<file path="src/rtl/bp_pkg.sv">
// Shared branch-history-table parameters, write-port payload type and
// FSM state encoding for the BHT write arbiter.
package bp_pkg;

    localparam int BHT_ENTRY_W = 20;
    localparam int BHT_SETS    = 16;
    localparam int BHT_WAYS    = 4;
    localparam int BHT_ADDR_W  = 6;
    localparam int SET_W       = $clog2(BHT_SETS);
    localparam int WAY_W       = $clog2(BHT_WAYS);
    localparam int UPDQ_DEPTH  = 2;

    localparam logic [0:0] ST_IDLE  = 1'b0;
    localparam logic [0:0] ST_SWEEP = 1'b1;

    typedef struct packed {
        logic [BHT_ADDR_W-1:0]  addr;
        logic [BHT_ENTRY_W-1:0] data;
    } bht_wr_t;

endpackage

</file>
<file path="src/rtl/bht_write_arbiter_if.sv">
// Request/response bundle of the BHT write arbiter: global controls, alloc,
// update and invalidate requests, the single write port and status.
interface bht_write_arbiter_if;
    import bp_pkg::*;

    logic                   en;
    logic                   stall;
    logic                   alloc_valid;
    logic [SET_W-1:0]       alloc_set;
    logic [BHT_ENTRY_W-1:0] alloc_data;
    logic                   upd_valid;
    logic [BHT_ADDR_W-1:0]  upd_addr;
    logic [BHT_ENTRY_W-1:0] upd_data;
    logic                   inv_req;
    logic                   inv_busy;
    logic                   inv_done;
    logic                   wr_en;
    logic [BHT_ADDR_W-1:0]  wr_addr;
    logic [BHT_ENTRY_W-1:0] wr_data;
    logic                   upd_drop;
    logic [1:0]             q_count;

    modport slave (
        input  en, stall, alloc_valid, alloc_set, alloc_data,
               upd_valid, upd_addr, upd_data, inv_req,
        output inv_busy, inv_done, wr_en, wr_addr, wr_data, upd_drop, q_count
    );

    modport master (
        output en, stall, alloc_valid, alloc_set, alloc_data,
               upd_valid, upd_addr, upd_data, inv_req,
        input  inv_busy, inv_done, wr_en, wr_addr, wr_data, upd_drop, q_count
    );

endinterface

</file>
<file path="src/rtl/bht_upd_queue.sv">
// Two-entry merging FIFO for deferred BHT counter updates. Supports dequeue,
// stale-entry delete and merge-or-enqueue in the same cycle; head is slot 0.
module bht_upd_queue
    import bp_pkg::*;
(
    input  logic                  i_clk,
    input  logic                  i_rst_n,
    input  logic                  i_clr,
    input  logic                  i_deq,
    input  logic                  i_del_v,
    input  logic [BHT_ADDR_W-1:0] i_del_addr,
    input  logic                  i_upd_v,
    input  bht_wr_t               i_upd,
    output logic                  o_head_v,
    output bht_wr_t               o_head,
    output logic                  o_del_hit,
    output logic                  o_drop,
    output logic [1:0]            o_count
);

    logic [UPDQ_DEPTH-1:0]   r_v;
    bht_wr_t [UPDQ_DEPTH-1:0] r_ent;

    logic [UPDQ_DEPTH-1:0]   w_keep;
    logic [UPDQ_DEPTH-1:0]   w_v;
    bht_wr_t [UPDQ_DEPTH-1:0] w_ent;

    always_comb begin
        w_keep[0] = r_v[0] & ~i_deq & ~(i_del_v & (r_ent[0].addr == i_del_addr));
        w_keep[1] = r_v[1] & ~(i_del_v & (r_ent[1].addr == i_del_addr));

        // Survivors are compacted toward slot 0 before merge/enqueue.
        w_v   = '0;
        w_ent = r_ent;
        if (w_keep[0]) begin
            w_v[0] = 1'b1;
            w_v[1] = w_keep[1];
        end else if (w_keep[1]) begin
            w_v[0]   = 1'b1;
            w_ent[0] = r_ent[1];
        end

        o_drop = 1'b0;
        if (i_upd_v) begin
            if (w_v[0] && (w_ent[0].addr == i_upd.addr)) begin
                w_ent[0].data = i_upd.data;
            end else if (w_v[1] && (w_ent[1].addr == i_upd.addr)) begin
                w_ent[1].data = i_upd.data;
            end else if (!w_v[0]) begin
                w_v[0]   = 1'b1;
                w_ent[0] = i_upd;
            end else if (!w_v[1]) begin
                w_v[1]   = 1'b1;
                w_ent[1] = i_upd;
            end else begin
                o_drop = 1'b1;
            end
        end

        if (i_clr) begin
            w_v = '0;
        end
    end

    always_ff @(posedge i_clk or negedge i_rst_n) begin
        if (!i_rst_n) begin
            r_v <= '0;
        end else begin
            r_v <= w_v;
        end
    end

    // NOTE: payload registers carry no reset; every read is qualified by r_v,
    // so only the valid bits need a defined value out of reset.
    always_ff @(posedge i_clk) begin
        r_ent <= w_ent;
    end

    assign o_head_v  = r_v[0];
    assign o_head    = r_ent[0];
    assign o_del_hit = i_del_v & ((r_v[0] & (r_ent[0].addr == i_del_addr)) |
                                  (r_v[1] & (r_ent[1].addr == i_del_addr)));
    assign o_count   = {1'b0, r_v[0]} + {1'b0, r_v[1]};

endmodule

</file>
<file path="src/rtl/bht_write_arbiter.sv">
// Single-port BHT write arbiter: alloc with per-set FIFO replacement, queued
// saturating-counter updates, and a full-table invalidate sweep.
module bht_write_arbiter
    import bp_pkg::*;
(
    input logic                CLK,
    input logic                nrst,
    bht_write_arbiter_if.slave bus
);

    logic [0:0]                 r_state;
    logic [BHT_ADDR_W-1:0]      r_sweep_addr;
    logic [BHT_SETS-1:0][WAY_W-1:0] r_ptr;
    logic                       r_wr_en;
    bht_wr_t                    r_wr;
    logic                       r_inv_done;
    logic                       r_upd_drop;

    logic                  w_idle_go;
    logic                  w_alloc;
    logic                  w_upd;
    logic [BHT_ADDR_W-1:0] w_alloc_addr;
    logic                  w_upd_clash;
    logic                  w_deq;
    logic                  w_head_bypass;
    logic                  w_upd_direct;
    logic                  w_q_upd_v;
    logic                  w_q_clr;
    logic                  w_wr_v;
    bht_wr_t               w_wr;
    logic                  w_drop;

    logic                  w_q_head_v;
    bht_wr_t               w_q_head;
    logic                  w_q_del_hit;
    logic                  w_q_drop;
    logic [1:0]            w_q_count;

    // An invalidate request in IDLE pre-empts everything else that cycle.
    assign w_idle_go     = bus.en & (r_state == ST_IDLE) & ~bus.inv_req;
    assign w_alloc       = w_idle_go & ~bus.stall & bus.alloc_valid;
    assign w_upd         = w_idle_go & ~bus.stall & bus.upd_valid;
    assign w_alloc_addr  = {bus.alloc_set, r_ptr[bus.alloc_set]};
    assign w_upd_clash   = w_alloc & w_upd & (bus.upd_addr == w_alloc_addr);
    assign w_deq         = w_idle_go & ~w_alloc & w_q_head_v;
    assign w_head_bypass = w_deq & w_upd & (bus.upd_addr == w_q_head.addr);
    assign w_upd_direct  = w_upd & ~w_alloc & ~w_q_head_v;
    assign w_q_upd_v     = w_upd & ~w_upd_clash & ~w_head_bypass & ~w_upd_direct;
    assign w_q_clr       = bus.en & (r_state == ST_IDLE) & bus.inv_req;
    assign w_wr_v        = w_alloc | w_deq | w_upd_direct;
    assign w_drop        = w_upd_clash | w_q_drop | w_q_del_hit;

    always_comb begin
        w_wr.addr = bus.upd_addr;
        w_wr.data = bus.upd_data;
        if (w_alloc) begin
            w_wr.addr = w_alloc_addr;
            w_wr.data = bus.alloc_data;
        end else if (w_deq) begin
            // A fresh update to the head address merges on its way out.
            w_wr.addr = w_q_head.addr;
            w_wr.data = w_head_bypass ? bus.upd_data : w_q_head.data;
        end
    end

    bht_upd_queue u_upd_queue (
        .i_clk      (CLK),
        .i_rst_n    (nrst),
        .i_clr      (w_q_clr),
        .i_deq      (w_deq),
        .i_del_v    (w_alloc),
        .i_del_addr (w_alloc_addr),
        .i_upd_v    (w_q_upd_v),
        .i_upd      ('{addr: bus.upd_addr, data: bus.upd_data}),
        .o_head_v   (w_q_head_v),
        .o_head     (w_q_head),
        .o_del_hit  (w_q_del_hit),
        .o_drop     (w_q_drop),
        .o_count    (w_q_count)
    );

    // NOTE: all state here uses non-blocking assignments so every register
    // samples the same pre-edge values regardless of statement order.
    always_ff @(posedge CLK or negedge nrst) begin
        if (!nrst) begin
            r_state      <= ST_IDLE;
            r_sweep_addr <= '0;
            r_ptr        <= '0;
            r_wr_en      <= 1'b0;
            r_wr         <= '0;
            r_inv_done   <= 1'b0;
            r_upd_drop   <= 1'b0;
        end else begin
            r_wr_en    <= 1'b0;
            r_inv_done <= 1'b0;
            r_upd_drop <= 1'b0;
            if (bus.en) begin
                case (r_state)
                    ST_IDLE: begin
                        if (bus.inv_req) begin
                            r_state      <= ST_SWEEP;
                            r_sweep_addr <= '0;
                        end else begin
                            r_upd_drop <= w_drop;
                            if (w_wr_v) begin
                                r_wr_en <= 1'b1;
                                r_wr    <= w_wr;
                            end
                            if (w_alloc) begin
                                r_ptr[bus.alloc_set] <= r_ptr[bus.alloc_set] + 2'd1;
                            end
                        end
                    end
                    ST_SWEEP: begin
                        r_wr_en      <= 1'b1;
                        r_wr.addr    <= r_sweep_addr;
                        r_wr.data    <= '0;
                        r_sweep_addr <= r_sweep_addr + 6'd1;
                        if (r_sweep_addr == '1) begin
                            r_state    <= ST_IDLE;
                            r_inv_done <= 1'b1;
                            r_ptr      <= '0;
                        end
                    end
                    default: r_state <= ST_IDLE;
                endcase
            end
        end
    end

    assign bus.inv_busy = (r_state == ST_SWEEP);
    assign bus.inv_done = r_inv_done;
    assign bus.wr_en    = r_wr_en;
    assign bus.wr_addr  = r_wr.addr;
    assign bus.wr_data  = r_wr.data;
    assign bus.upd_drop = r_upd_drop;
    assign bus.q_count  = w_q_count;

endmodule
</file>
<file path="src/flat_wrapper.sv">
// flat-port wrapper written by rule: the top's interface ports become plain ports
module bht_write_arbiter_flat import bp_pkg::*;
  (CLK, nrst, bus_en, bus_stall, bus_alloc_valid, bus_alloc_set, bus_alloc_data, bus_upd_valid, bus_upd_addr, bus_upd_data, bus_inv_req, bus_inv_busy, bus_inv_done, bus_wr_en, bus_wr_addr, bus_wr_data, bus_upd_drop, bus_q_count);
  bht_write_arbiter_if bus_i ();
  input logic CLK;
  input logic nrst;
  input wire logic [$bits(bus_i.en)-1:0] bus_en;
  input wire logic [$bits(bus_i.stall)-1:0] bus_stall;
  input wire logic [$bits(bus_i.alloc_valid)-1:0] bus_alloc_valid;
  input wire logic [$bits(bus_i.alloc_set)-1:0] bus_alloc_set;
  input wire logic [$bits(bus_i.alloc_data)-1:0] bus_alloc_data;
  input wire logic [$bits(bus_i.upd_valid)-1:0] bus_upd_valid;
  input wire logic [$bits(bus_i.upd_addr)-1:0] bus_upd_addr;
  input wire logic [$bits(bus_i.upd_data)-1:0] bus_upd_data;
  input wire logic [$bits(bus_i.inv_req)-1:0] bus_inv_req;
  output wire logic [$bits(bus_i.inv_busy)-1:0] bus_inv_busy;
  output wire logic [$bits(bus_i.inv_done)-1:0] bus_inv_done;
  output wire logic [$bits(bus_i.wr_en)-1:0] bus_wr_en;
  output wire logic [$bits(bus_i.wr_addr)-1:0] bus_wr_addr;
  output wire logic [$bits(bus_i.wr_data)-1:0] bus_wr_data;
  output wire logic [$bits(bus_i.upd_drop)-1:0] bus_upd_drop;
  output wire logic [$bits(bus_i.q_count)-1:0] bus_q_count;
  assign bus_i.en = bus_en;
  assign bus_i.stall = bus_stall;
  assign bus_i.alloc_valid = bus_alloc_valid;
  assign bus_i.alloc_set = bus_alloc_set;
  assign bus_i.alloc_data = bus_alloc_data;
  assign bus_i.upd_valid = bus_upd_valid;
  assign bus_i.upd_addr = bus_upd_addr;
  assign bus_i.upd_data = bus_upd_data;
  assign bus_i.inv_req = bus_inv_req;
  assign bus_inv_busy = bus_i.inv_busy;
  assign bus_inv_done = bus_i.inv_done;
  assign bus_wr_en = bus_i.wr_en;
  assign bus_wr_addr = bus_i.wr_addr;
  assign bus_wr_data = bus_i.wr_data;
  assign bus_upd_drop = bus_i.upd_drop;
  assign bus_q_count = bus_i.q_count;
  bht_write_arbiter u_core (.CLK(CLK), .nrst(nrst), .bus(bus_i));
endmodule
</file>
<file path="config.mk">
export PLATFORM = ihp-sg13g2
export DESIGN_NAME = bht_write_arbiter_flat
export DESIGN_NICKNAME = d
export VERILOG_FILES = /design/src/rtl/bp_pkg.sv /design/src/rtl/bht_write_arbiter_if.sv /design/src/rtl/bht_upd_queue.sv /design/src/rtl/bht_write_arbiter.sv /design/src/flat_wrapper.sv
export SDC_FILE = /design/constraint.sdc
export NUM_CORES = 1
export LEC_CHECK = 0
export BUFFER_PORTS_ARGS = -buffer_cell sg13g2_buf_2
export CAP_MARGIN = 10
export CORE_ASPECT_RATIO = 0.75
export CORE_MARGIN = 20
export CORE_UTILIZATION = 60
export DETAILED_ROUTE_END_ITERATION = 12
export PLACE_DENSITY = 0.89
export SLEW_MARGIN = 25
export SYNTH_ARGS = -nofsm -noshare
export SYNTH_HDL_FRONTEND = slang
export SYNTH_SLANG_ARGS = --single-unit
</file>
<file path="constraint.sdc">
create_clock -name CLK -period 2.4 [get_ports CLK]
set_input_delay 0 -clock CLK [delete_from_list [all_inputs] [get_ports CLK]]
set_output_delay 0 -clock CLK [all_outputs]
set_load 0.05 [all_outputs]
</file>
After elaboration in Yosys (flattened, before gate mapping)
Index checks and enable logic that the tools add are counted. Widths: inputs -> output; s select.

Add/sub/neg operators: 3. Magnitude comparators: 2. Equal/unequal tests: 13. Multiplexer cells: 53. Bitwise gates (word level): 44. Reduce and logical (&&, ||, !) cells: 9.

Operators with widths (count): $mux 26 (9); $mux 20 (5); $mux 32 (3); $pmux 32 s2 (1); $pmux 26 s2 (1); $eq 6x6->1 (6); $bwmux 32 (1); $and 1x1->1 (25); $mux 1 (20); $not 1->1 (14); $mux 2 (6); $mux 6 (2); $pmux 6 s2 (1); $ne 2x2->1 const B (5); $bmux 2 s4 (1); $demux 2 s4 (1); $reduce_and 4->1 (2); $add 6x1->6 const B (1); $eq 6x6->1 const B (1); $lt 4x5->1 const B (1); $or 1x1->1 (5); $reduce_and 5->1 (1); $ge 4x1->1 const B (1); $pmux 1 s2 (2); 7 further kinds (9).

Register bits after elaboration: 122. Output and inout bits: 32. Logic and storage cells: 152.

Logic depth before layout (Yosys ltp)
Gate-level depths: netlist of the first run.

Depth in word-level cells: 22. Mapped depth: 16.

Cells and area by module
A second synthesis of the first run with hierarchy kept.

Cell total of the unflattened synthesis: 678. Area, all modules: 12395.0 um2.

Modules (own cells, without submodules): bht_write_arbiter (times used 1, cells each 427, area an instance 7160.5 um2); bht_upd_queue (times used 1, cells each 251, area an instance 5234.5 um2).

Worst setup path after synthesis of the first run
No wires, ideal clock.

Path type: register to register. Start point: register u_core.r_state (netlist: u_core.bus.inv_busy). End point: register u_core.u_upd_queue.r_ent[50] (netlist name). Data arrival time: 2.088 ns. Data required time: 2.278 ns. Path slack: 0.190 ns. Cell stages (with the launch flop): 17. Period minus slack after synthesis: 2.210 ns. Path through: dfrbpq_1 buf_8 or2_1 buf_4 nor4_2 buf_4 and2_1 nand4_1 nand3_1 a21oi_2 buf_8 mux2_1 nor4_2 buf_4 a221oi_1 buf_4 mux2_1.

Cells in the longest elaborated chain, start to end: 16. Elaborated cells between the ends (all ways): 41. Classes of those cells: eq/ne: 1; mux: 5; bitwise: 32; reduce/logical: 3.

Ends and longest elaborated chain: start, declared (RTL line bht_write_arbiter.sv:11) `logic [0:0] r_state;`; start signal, assigned (RTL line bht_write_arbiter.sv:86) `r_state <= ST_IDLE;`; start signal, assigned (RTL line bht_write_arbiter.sv:101) `r_state <= ST_SWEEP;`; start signal, assigned (RTL line bht_write_arbiter.sv:120) `r_state <= ST_IDLE;`; $not 1->1 (*) (RTL line bht_write_arbiter.sv:40) `assign w_idle_go = bus.en & (r_state == ST_IDLE) & ~bus.inv_req;`; $and 1x1->1 (*) (2 in a row) (RTL line bht_write_arbiter.sv:40); $and 1x1->1 (RTL line bht_write_arbiter.sv:41, bht_write_arbiter.sv:42); $and 1x1->1 (RTL line bht_write_arbiter.sv:41) `assign w_alloc = w_idle_go & ~bus.stall & bus.alloc_valid;`; $not 1->1 (RTL line bht_write_arbiter.sv:45, bht_write_arbiter.sv:47); $and 1x1->1 (2 in a row) (RTL line bht_write_arbiter.sv:45) `assign w_deq = w_idle_go & ~w_alloc & w_q_head_v;`; $not 1->1 (RTL line bht_upd_queue.sv:29) `w_keep[0] = r_v[0] & ~i_deq & ~(i_del_v & (r_ent[0].addr == i_del_addr));`; $and 1x1->1 (2 in a row) (RTL line bht_upd_queue.sv:29); $mux 26 (RTL line bht_upd_queue.sv:35) `if (w_keep[0]) begin`; $eq 6x6->1 (RTL line bht_upd_queue.sv:45) `if (w_v[0] && (w_ent[0].addr == i_upd.addr)) begin`; $logic_and 1x1->1 (RTL line bht_upd_queue.sv:45); $not 1->1 (no source line); $reduce_and 5->1 (no source line) (*); end signal, assigned (RTL line bht_upd_queue.sv:76) `r_ent <= w_ent;`; end, declared (RTL line bht_upd_queue.sv:22) `bht_wr_t [UPDQ_DEPTH-1:0] r_ent;`.

Mark *: on every way between the ends. The rest lies on a longest branch, timed or not. A chain may end at the register's enable or synchronous reset.

Worst setup path after layout of the first run
Start point: register u_core.r_state (netlist: u_core.bus.inv_busy). End point: register u_core.u_upd_queue.r_ent (netlist bit u_core.u_upd_queue.o_head[14]).

Cells in the longest elaborated chain, start to end: 16. Elaborated cells between the ends (all ways): 41. Classes of those cells: eq/ne: 1; mux: 9; bitwise: 29; reduce/logical: 2.

Ends and longest elaborated chain: $not 1->1 (*) (RTL line bht_write_arbiter.sv:40); $and 1x1->1 (*) (2 in a row) (RTL line bht_write_arbiter.sv:40); $and 1x1->1 (RTL line bht_write_arbiter.sv:41, bht_write_arbiter.sv:42); $and 1x1->1 (RTL line bht_write_arbiter.sv:41); $not 1->1 (RTL line bht_write_arbiter.sv:45, bht_write_arbiter.sv:47); $and 1x1->1 (2 in a row) (RTL line bht_write_arbiter.sv:45); $not 1->1 (RTL line bht_upd_queue.sv:29); $and 1x1->1 (2 in a row) (RTL line bht_upd_queue.sv:29); $mux 26 / $mux 1 (equally long branches) (RTL line bht_upd_queue.sv:35); $eq 6x6->1, or another cell as far along (RTL line bht_upd_queue.sv:45); $logic_and 1x1->1 / $mux 26 (equally long branches) (RTL line bht_upd_queue.sv:45, bht_upd_queue.sv:47); $mux 20 (RTL line bht_upd_queue.sv:45); $mux 26 (*) (RTL line bht_upd_queue.sv:44) `if (i_upd_v) begin`.

Marks and branches as above.

==> metrics.csv, run 1 <==
metric,value,unit
wire length per cell,34.5,um
synth warn,1,
clock transition at the registers of the reported paths,20,ps
final worst slack,-58.8,ps
min Tclk post-route,2460,ps
CTS tree,built,
GRT Total Usage,13.6,%
HPWL after DPL,26000,um
Startpoint Class,flop,
Final Hold Fails,0,
die area,0.0382,sq mm
Mapped Cells,968,
Setup crit end kind,flop,
unique cell type count in the Yosys netlist,37,
sequential share of the synthesized area,41.3,%
period utilization,102,%
port buffer count,88,
ys flop type,dfrbpq_1,
Max Fclk,407,MHz
post-route ant nets,0,
"Avg Cell Area, Syn",14.9,sq um
Detailed Route WL,43500,um
DIE WIDTH,219,um
worst hold margin,70.7,ps
worst vdd ir,7.98,mV
synthesized area,0.0145,sq mm
P&R area growth vs syn,26.9,%
fin. max-slew vios,0,
core area,0.0230,sq mm
Worst Tran Pin Value,376,ps
Clock Latency Late Sink,370,ps
global route overflow,0,
H-tree levels,5,
PwrDens,485,mW/mm^2
initial antenna violation count,0,
critical-path maximum fanout,8,
Sink Count,122,
vias in the first global route,8396,
failing checks,"fanout limit, setup timing",
NumNets Final,1313,
clk buf depth,3,
post-route cell area,0.0183,sq mm
chip height,174,um
Synth area leader,dfrbpq_1,
worst setup path category,reg -> reg,
via/cell ratio,7.37,
Synth top area share,41.3,%
DRT Pass-1 Iters,5,
initial DRC count,1047,
Leak,466,nW
FF-to-FF Start,u_core.bus.inv_busy$_DFFE_PN0P_,
CTS root buffer,buf_8,
HP Start,bus_alloc_set[1],
most frequent cell after synthesis,dfrbpq_1,
outcome,"finished, violations left",
Ports,89,
# DRC,0,
Num CTS Buffers,49,
# setup viols final,22,
Inserted Diodes,0,
pins over their fanout limit,1,
Worst EP required,2640,ps
tap cell count,0,
pin count of the biggest net entering global routing,17,
crit path launch,u_core.bus.inv_busy$_DFFE_PN0P_,
"top cells by area, synth","dfrbpq_1, mux2_1, o21ai_1",
DP Area,0.0157,sq mm
Initial Util,62.8,%
share of layout cells above drive strength 1,14.5,%
HP Class,in -> reg,
first-pass GRT wire length,60200,um
total of max-cap violations,0,
#FFs+latches synth,122,
DR vias,9287,
CP arrival,2700,ps
Final Skew,11.4,ps
synth cell count leaders,"dfrbpq_1, nand2_1, o21ai_1, nor2_1, a21oi_1",
Slew headroom,85.0,%
GPL Wtd Cong,0.540,
Std-Cell Rows,34,
-- worst max-delay path, stage by stage, from the launching register on --
cell and delay (ps):
dfrbpq_1 220, or2_1 180, nor4_2 200, buf_1 120, buf_1 110, nor2_1 80, nor2_2 190, a21oi_2 200
buf_1 130, mux2_1 150, or4_1 240, buf_4 110, buf_1 170, nand2_1 90, and3_1 140
-- layout make-up --
class / instances / area (sq um)
Multi-Input combinational cell: 682 / 7200
Sequential cell: 122 / 5980
Fill cell: 783 / 4660
Timing Repair Buffer: 282 / 2880
Clock buffer: 49 / 1500
Tie cell: 52 / 377
Inverter: 67 / 367
Clock inverter: 6 / 32.7
-- registers in the layout, summed over array words and instances (netlist names) --
name,count
u_core.r_ptr,32
u_core.u_upd_queue.o_head,26
u_core.u_upd_queue.r_ent,26
u_core.bus.wr_data,20
u_core.bus.wr_addr,6
u_core.r_sweep_addr,6
u_core.u_upd_queue.r_v,2
u_core.bus.inv_busy,1
u_core.bus.inv_done,1
u_core.bus.upd_drop,1
u_core.bus.wr_en,1
-- stage by stage --
step	utilization (%)	worst slack [ps]	instances	TNS (ps)	power (mW)
final	79.7	-58.8	1260	-507	8.89
after global routing	79.7	-124	1260	-3000	9.14
after CTS	78.8	29.1	1242	0	8.60
after detailed placement	68.4	-80.8	1135	-521	5.73
after global placement	68.4	51.2	1135	0	5.64
after floorplan	-	190	1019	0	5.06
-- layer usage --
layer	routed length (um)	global-route usage [%]	share of wire, %	vias to the layer above
Metal5	794	0.163	1.8	-
Metal4	6530	2.29	15	106
Metal3	17800	20.8	41	984
Metal2	18400	32.7	42	4234
Metal1	-	-	-	3963
-- power breakdown --
part	total, mW	switching [mW]	internal [mW]
Sequential	3.65	0.281	3.37
Clock	2.83	0.853	1.98
Combinational	2.41	1.58	0.833
Total	8.89	2.71	6.18
-- worst paths after layout --
path / to / slack, ps / cells after the start
setup / recovery: u_core.u_upd_queue.o_head[14]$_DFF_P_ / -60 / 14
hold / removal: u_core.r_ptr[0]$_DFFE_PN0P_ / 70 / 4
setup reg to reg: u_core.u_upd_queue.o_head[14]$_DFF_P_ / -60 / 14
hold reg to reg: u_core.r_ptr[22]$_DFFE_PN0P_ / 290 / 2
max in group asynchronous: u_core.bus.wr_data[19]$_DFFE_PN0P_ / 1400 / 5
min in group asynchronous: u_core.r_ptr[14]$_DFFE_PN0P_ / 270 / 2
-- cells in the final DEF (no fill, tap or decap), types with 2 or more instances in the layout --
cell,n
dlygate4sd3_1,52
nor2_1,84
nor2b_1,13
nand2b_1,14
a22oi_1,33
nand4_1,26
dfrbpq_2,2
dfrbpq_1,120
buf_1,110
and2_1,11
inv_1,72
o21ai_1,95
mux4_1,4
buf_4,8
buf_8,40
xnor2_1,10
xor2_1,16
mux2_2,2
tiehi,52
nor3_1,7
nand3_1,27
nor2_2,2
and4_1,3
a21oi_2,4
and3_1,42
mux2_1,64
a21o_1,3
a221oi_1,25
nand2_1,106
buf_16,16
nor4_2,2
nor4_1,6
nand3b_1,3
or2_1,6
a21oi_1,72
buf_2,105
-- cells by family after synthesis --
kind of cell | count (synthesis) | share of synthesized area [%]
buf+inv | 163 | 8.90
xor+xnor | 26 | 2.61
mux | 70 | 9.36
flops | 122 | 41.3
simple gates | 354 | 21.7
other cells | 1 | 0.0502
compound gates | 232 | 16.0
-- timing repair --
| action | CTS | global route |
|---|---|---|
| setup endpoints to repair | 0 | 46 |
| hold buffers | 52 | 0 |
| hold endpoints to repair | 84 | 0 |
| gates resized for setup | 0 | 19 |
| setup buffers | 0 | 18 |
(Power assumes the default switching activity.)
==> run 2: changes to the inputs <==
PLACE_DENSITY = 0.83   (was 0.89)
REMOVE_ABC_BUFFERS = 1   (was unset)
==> run 2 against run 1 <==
  * The flow finishes with violations (fanout limit)
  * Cell count is 0.24% lower
  * Utilization decreased by 0.54 points
  * Non-clock buffer count fell by 3
  * Maximum frequency grew 4.1%
  * Routed wire length fell by 21%
  * Critical path type unchanged
  * Largest cell class unchanged
  * Largest power group unchanged
  * Highest routed layer unchanged
==> metrics.csv, run 2 (synthesis gave the netlist of run 1 again) <==
metric,value,unit,change
Std-Cell Rows,34,,unchanged
Worst Tran Pin Value,461,ps,was 376 ps
H-tree levels,5,,unchanged
most frequent cells in the layout,"dfrbpq_1, buf_1, nand2_1",,unchanged
first-pass GRT wire length,53600,um,was 60200 um
DRT Pass-1 Iters,5,,unchanged
Initial Util,62.8,%,unchanged
clock transition at the registers of the reported paths,20,ps,about the same
Final Hold Fails,0,,unchanged
initial DRC count,546,,was 1047
pins over their fanout limit,1,,unchanged
chip height,174,um,unchanged
total of max-cap violations,0,,unchanged
PwrDens,474,mW/mm^2,was 485 mW/mm^2
wire length per cell,27.4,um,was 34.5 um
RSZ-0062 raised after global routing,yes,,
DRT Metal2 WL,16200,um,was 18400 um
HP Start,bus_alloc_set[1],,unchanged
period utilization,98.4,%,was 102%
GPL Wtd Cong,0.510,,was 0.540
CTS tree,built,,unchanged
Final Skew,6.23,ps,was 11.4 ps
DP Area,0.0157,sq mm,about the same
failing checks,fanout limit,,"was fanout limit, setup timing"
total power,8.63,mW,was 8.89 mW
"most common cell after layout, fill and taps aside",dfrbpq_1,,unchanged
Inserted Diodes,0,,unchanged
crit path launch,u_core.r_ptr[28]$_DFFE_PN0P_,,was u_core.bus.inv_busy$_DFFE_PN0P_
P&R area growth vs syn,26.1,%,was 26.9%
max reg flops,32,,unchanged
DR vias,8167,,was 9287
Metal3 routed WL,16000,um,was 17800 um
global route overflow,0,,unchanged
outcome,"finished, violations left",,unchanged
Worst EP required,2650,ps,was 2640 ps
via/cell ratio,6.50,,was 7.37
# setup viols final,0,,was 22
worst vdd ir,5.41,mV,was 7.98 mV
Sink Count,122,,unchanged
WL Metal4,2230,um,was 6530 um
die area,0.0382,sq mm,unchanged
Startpoint Class,flop,,unchanged
Max Fclk,424,MHz,was 407 MHz
GRT Total Usage,11.9,%,was 13.6%
port buffer count,88,,unchanged
Clock Latency Late Sink,370,ps,about the same
min Tclk post-route,2360,ps,was 2460 ps
critical-path maximum fanout,8,,unchanged
pin count of the biggest net entering global routing,17,,unchanged
share of layout cells above drive strength 1,13.7,%,was 14.5%
NumNets Final,1310,,was 1313
Leak,446,nW,was 466 nW
Ports,89,,unchanged
initial antenna violation count,0,,unchanged
DIE WIDTH,219,um,unchanged
HP Class,in -> reg,,unchanged
Detailed Route WL,34500,um,was 43500 um
clk buf depth,3,,unchanged
# DRC,0,,unchanged
CTS root buffer,buf_8,,unchanged
post-route cell area,0.0182,sq mm,was 0.0183 sq mm
HPWL after DPL,25100,um,was 26000 um
tap cell count,0,,unchanged
CP arrival,2610,ps,was 2700 ps
core area,0.0230,sq mm,unchanged
Util after Layout,79.2,%,was 79.7%
Slew headroom,81.6,%,was 85.0%
Setup crit end kind,flop,,unchanged
Num CTS Buffers,49,,unchanged
worst setup path category,reg -> reg,,unchanged
fin. max-slew vios,0,,unchanged
post-route ant nets,0,,unchanged
vias in the first global route,8001,,was 8396
FF-to-FF Start,u_core.r_ptr[28]$_DFFE_PN0P_,,was u_core.bus.inv_busy$_DFFE_PN0P_
"Most flops, register",u_core.r_ptr,,unchanged
[run 2: changes by cell type in the layout (fill, tap and decap cells not counted), sizes merged]
cell | before | now
dlygate4sd3 | 52 | 53
buf | 279 | 275
[run 2: final cells by class]
class	count	area, sq um
Clock inverter	6	32.7
Sequential cell	122	5980
Tie cell	52	377
Inverter	67	367
Clock buffer	49	1500
Timing Repair Buffer	279	2760
Fill cell	901	4790
Multi-Input combinational cell	682	7210
[run 2: where the power goes]
| part | internal (mW) | total, mW | switching (mW) |
|---|---|---|---|
| Combinational | 0.801 | 2.22 | 1.42 |
| Clock | 1.98 | 2.79 | 0.814 |
| Sequential | 3.37 | 3.62 | 0.251 |
| Total | 6.15 | 8.63 | 2.48 |
[run 2: critical path, cell delays in order (launching register included)]
cell and delay [ps]:
dfrbpq_1 180, mux2_1 140, mux4_1 250, mux2_2 160
xnor2_1 100, nand4_1 200, a21oi_2 190, mux2_1 210
nor4_2 230, buf_2 180, buf_4 140, nand4_1 130
and3_1 120
[run 2: worst paths after layout]
check / endpoint / slack [ps] / depth (start not counted)
min in group asynchronous: u_core.r_ptr[15]$_DFFE_PN0P_ / 250 / 2
setup reg to reg: u_core.u_upd_queue.o_head[16]$_DFF_P_ / 40 / 12
max in group asynchronous: u_core.bus.wr_data[11]$_DFFE_PN0P_ / 1400 / 5
setup / recovery: u_core.u_upd_queue.o_head[16]$_DFF_P_ / 40 / 12
hold reg to reg: u_core.r_ptr[13]$_DFFE_PN0P_ / 280 / 2
hold / removal: u_core.bus.wr_addr[3]$_DFFE_PN0P_ / 50 / 4
[run 2: timing repair]
item	in CTS	in global routing
gates resized for setup	0	18
setup buffers	0	14
hold endpoints to repair	83	0
hold buffers	53	0
endpoints found under the setup margin	0	46
[run 2: metal layers]
metal | track usage (%) | part of all wire (%) | vias up
Metal5 | 0.0544 | 0.22 | -
Metal4 | 0.207 | 6.5 | 12
Metal3 | 19.8 | 46 | 405
Metal2 | 28.2 | 47 | 3788
Metal1 | - | - | 3962
[run 2: stage by stage]
step	cells	hold WS, ps	setup TNS (ps)	worst slack (ps)
after floorplan	923	97.0	-89270	-1690
after global placement	1135	184	0	20.4
after detailed placement	1135	188	-633	-85.3
after CTS	1243	4.08	0	1.75
after global routing	1257	26.0	-522	-49.8
final	1257	47.4	0	39.1
==> run 3: changes to the inputs <==
RECOVER_POWER = 25   (was unset)
==> run 3 against run 2 <==
  * The flow still finishes with violations (fanout limit)
  * Global-route usage did not move
  * Sequential power barely moved
  * Count of clock-buffer cells in the layout did not move
  * Total power fell by 0.42%
  * Die area did not move
  * Worst setup slack improved by 0.52 ps
  * Critical path type unchanged
==> metrics.csv, run 3 (synthesis gave the netlist of run 1 again) <==
metric,value,unit,change
Detailed Route WL,34600,um,was 34500 um
post-route insts no fill,1257,,unchanged
CTS tree,built,,unchanged
HP Class,in -> reg,,unchanged
multi-input logic area,0.00721,sq mm,unchanged
HP Start,bus_upd_addr[4],,was bus_alloc_set[1]
GRT Total Usage,11.9,%,unchanged
# setup viols final,0,,unchanged
die area,0.0382,sq mm,unchanged
FF-to-FF path depth,12,,unchanged
tap cell count,0,,unchanged
total of max-cap violations,0,,unchanged
max reg flops,32,,unchanged
DRT Metal2 WL,16400,um,was 16200 um
global route overflow,0,,unchanged
pins over their fanout limit,1,,unchanged
DP Area,0.0157,sq mm,unchanged
post-route ant nets,0,,unchanged
# DRC,0,,unchanged
Startpoint Class,flop,,unchanged
pin count of the biggest net entering global routing,17,,unchanged
Slew headroom,80.9,%,was 81.6%
initial DRC count,555,,was 546
register area,0.00598,sq mm,unchanged
Clock Latency Late Sink,370,ps,about the same
min Tclk post-route,2360,ps,about the same
HPWL after DPL,25100,um,unchanged
DIE WIDTH,219,um,unchanged
period utilization,98.3,%,was 98.4%
Sink Count,122,,unchanged
worst setup path category,reg -> reg,,unchanged
WL Metal4,2020,um,was 2230 um
"most common cell after layout, fill and taps aside",buf_1,,was dfrbpq_1
Placed Instances,1135,,unchanged
RSZ-0062 raised after global routing,yes,,unchanged
CTS root buffer,buf_8,,unchanged
Initial Util,62.8,%,unchanged
Inserted Diodes,0,,unchanged
vias in the first global route,8001,,unchanged
hold path cells,3,,was 4
Metal3 routed WL,16100,um,was 16000 um
Num CTS Buffers,49,,unchanged
Fill cells,919,,was 901
CP arrival,2610,ps,about the same
total power,8.60,mW,was 8.63 mW
share of layout cells above drive strength 1,11.5,%,was 13.7%
Setup crit end kind,flop,,unchanged
fin. max-slew vios,0,,unchanged
DRT Pass-1 Iters,5,,unchanged
Final Hold Fails,0,,unchanged
post-route cell area,0.0182,sq mm,about the same
PwrDens,473,mW/mm^2,was 474 mW/mm^2
H-tree levels,5,,unchanged
first-pass GRT wire length,53600,um,unchanged
critical-path maximum fanout,8,,unchanged
"Most flops, register",u_core.r_ptr,,unchanged
via/cell ratio,6.50,,about the same
crit path launch,u_core.r_ptr[30]$_DFFE_PN0P_,,was u_core.r_ptr[28]$_DFFE_PN0P_
FF-to-FF Start,u_core.r_ptr[30]$_DFFE_PN0P_,,was u_core.r_ptr[28]$_DFFE_PN0P_
critical-path cell list,"mux2_1, mux4_1, mux2_2, xnor2_1, nand4_1, a21oi_2, mux2_1, nor4_2, buf_2, buf_4, nand4_1, and3_1",,unchanged
Sum Neg Setup Slack,0,ps,unchanged
initial antenna violation count,0,,unchanged
port buffer count,88,,unchanged
most frequent cells in the layout,"buf_1, dfrbpq_1, nand2_1",,"was dfrbpq_1, buf_1, nand2_1"
Worst Tran Pin Value,478,ps,was 461 ps
Leak,444,nW,was 446 nW
wire length per cell,27.5,um,was 27.4 um
Max Fclk,424,MHz,about the same
chip height,174,um,unchanged
Worst EP required,2650,ps,about the same
NumNets Final,1310,,unchanged
failing checks,fanout limit,,unchanged
DR vias,8168,,was 8167
max incr delay on CP,240,ps,was 250 ps
worst vdd ir,5.45,mV,was 5.41 mV
Ports,89,,unchanged
GPL Wtd Cong,0.510,,unchanged
clk buf depth,3,,unchanged
Final Skew,6.09,ps,was 6.23 ps
core area,0.0230,sq mm,unchanged
CP max-delay cell,mux4_1,,unchanged
Std-Cell Rows,34,,unchanged
P&R area growth vs syn,25.7,%,was 26.1%
clock transition at the registers of the reported paths,20,ps,about the same
outcome,"finished, violations left",,unchanged
==> run 3: cell types whose count changed in the layout (fill, tap and decap cells not counted) <==
| cell | before | now |
|---|---|---|
| buf_1 | 115 | 142 |
| buf_2 | 105 | 78 |
==> run 3: what timing repair did <==
item	4_1_cts	5_1_grt
setup buffers	0	14
resized for setup	0	18
endpoints found under the hold margin	83	0
setup endpoints to repair	0	46
hold buffers	53	0
==> run 3: per-stage QoR <==
step / hold slack [ps] / worst slack (ps) / utilization, %
final: 48.3 / 39.6 / 79.0
after CTS: 4.08 / 1.75 / 78.5
after floorplan: 97.0 / -1690 / -
after detailed placement: 188 / -85.3 / 68.1
after global placement: 184 / 20.4 / 68.1
after global routing: 26.0 / -49.8 / 79.0
==> run 3: path summary, 6_finish.rpt <==
kind	slack (ps)	to
max in group asynchronous	1300	u_core.bus.wr_data[7]$_DFFE_PN0P_
min in group asynchronous	350	u_core.r_ptr[15]$_DFFE_PN0P_
worst max-delay path	40	u_core.u_upd_queue.o_head[16]$_DFF_P_
worst max register to register	40	u_core.u_upd_queue.o_head[16]$_DFF_P_
worst min-delay path	50	u_core.u_upd_queue.r_ent[50]$_DFFE_PP_
worst min register to register	280	u_core.r_ptr[13]$_DFFE_PN0P_
==> run 3: final cells by class <==
class | count | share of cell area, %
inverter | 67 | 2.02
clock buffer | 49 | 8.28
timing repair buffer | 279 | 14.9
multi-input combinational | 682 | 39.7
sequential | 122 | 32.9
tie | 52 | 2.08
clock inverter | 6 | 0.180
==> run 3: routing by layer <==
| metal | vias up | share of wire [%] | global-route usage [%] |
|---|---|---|---|
| Metal3 | 392 | 47 | 19.8 |
| Metal2 | 3804 | 47 | 28.2 |
| Metal4 | 8 | 5.8 | 0.207 |
| Metal5 | - | 0.19 | 0.0544 |
| Metal1 | 3964 | - | - |
==> run 3: critical path: cells and delay by family, from the launching register on <==
| kind | cells | cell delay, ps |
|---|---|---|
| muxes | 4 | 750 |
| and+or+nand+nor | 4 | 680 |
| buffers and inverters | 2 | 320 |
| AOI/OAI and AO/OA | 1 | 190 |
| DFF | 1 | 180 |
| xor gates and xnor gates | 1 | 100 |
==> run 3: power breakdown <==
| group | total [mW] | internal [mW] | switching [mW] |
|---|---|---|---|
| logic | 2.18 | 0.759 | 1.42 |
| clock network | 2.80 | 1.98 | 0.816 |
| registers | 3.62 | 3.37 | 0.251 |
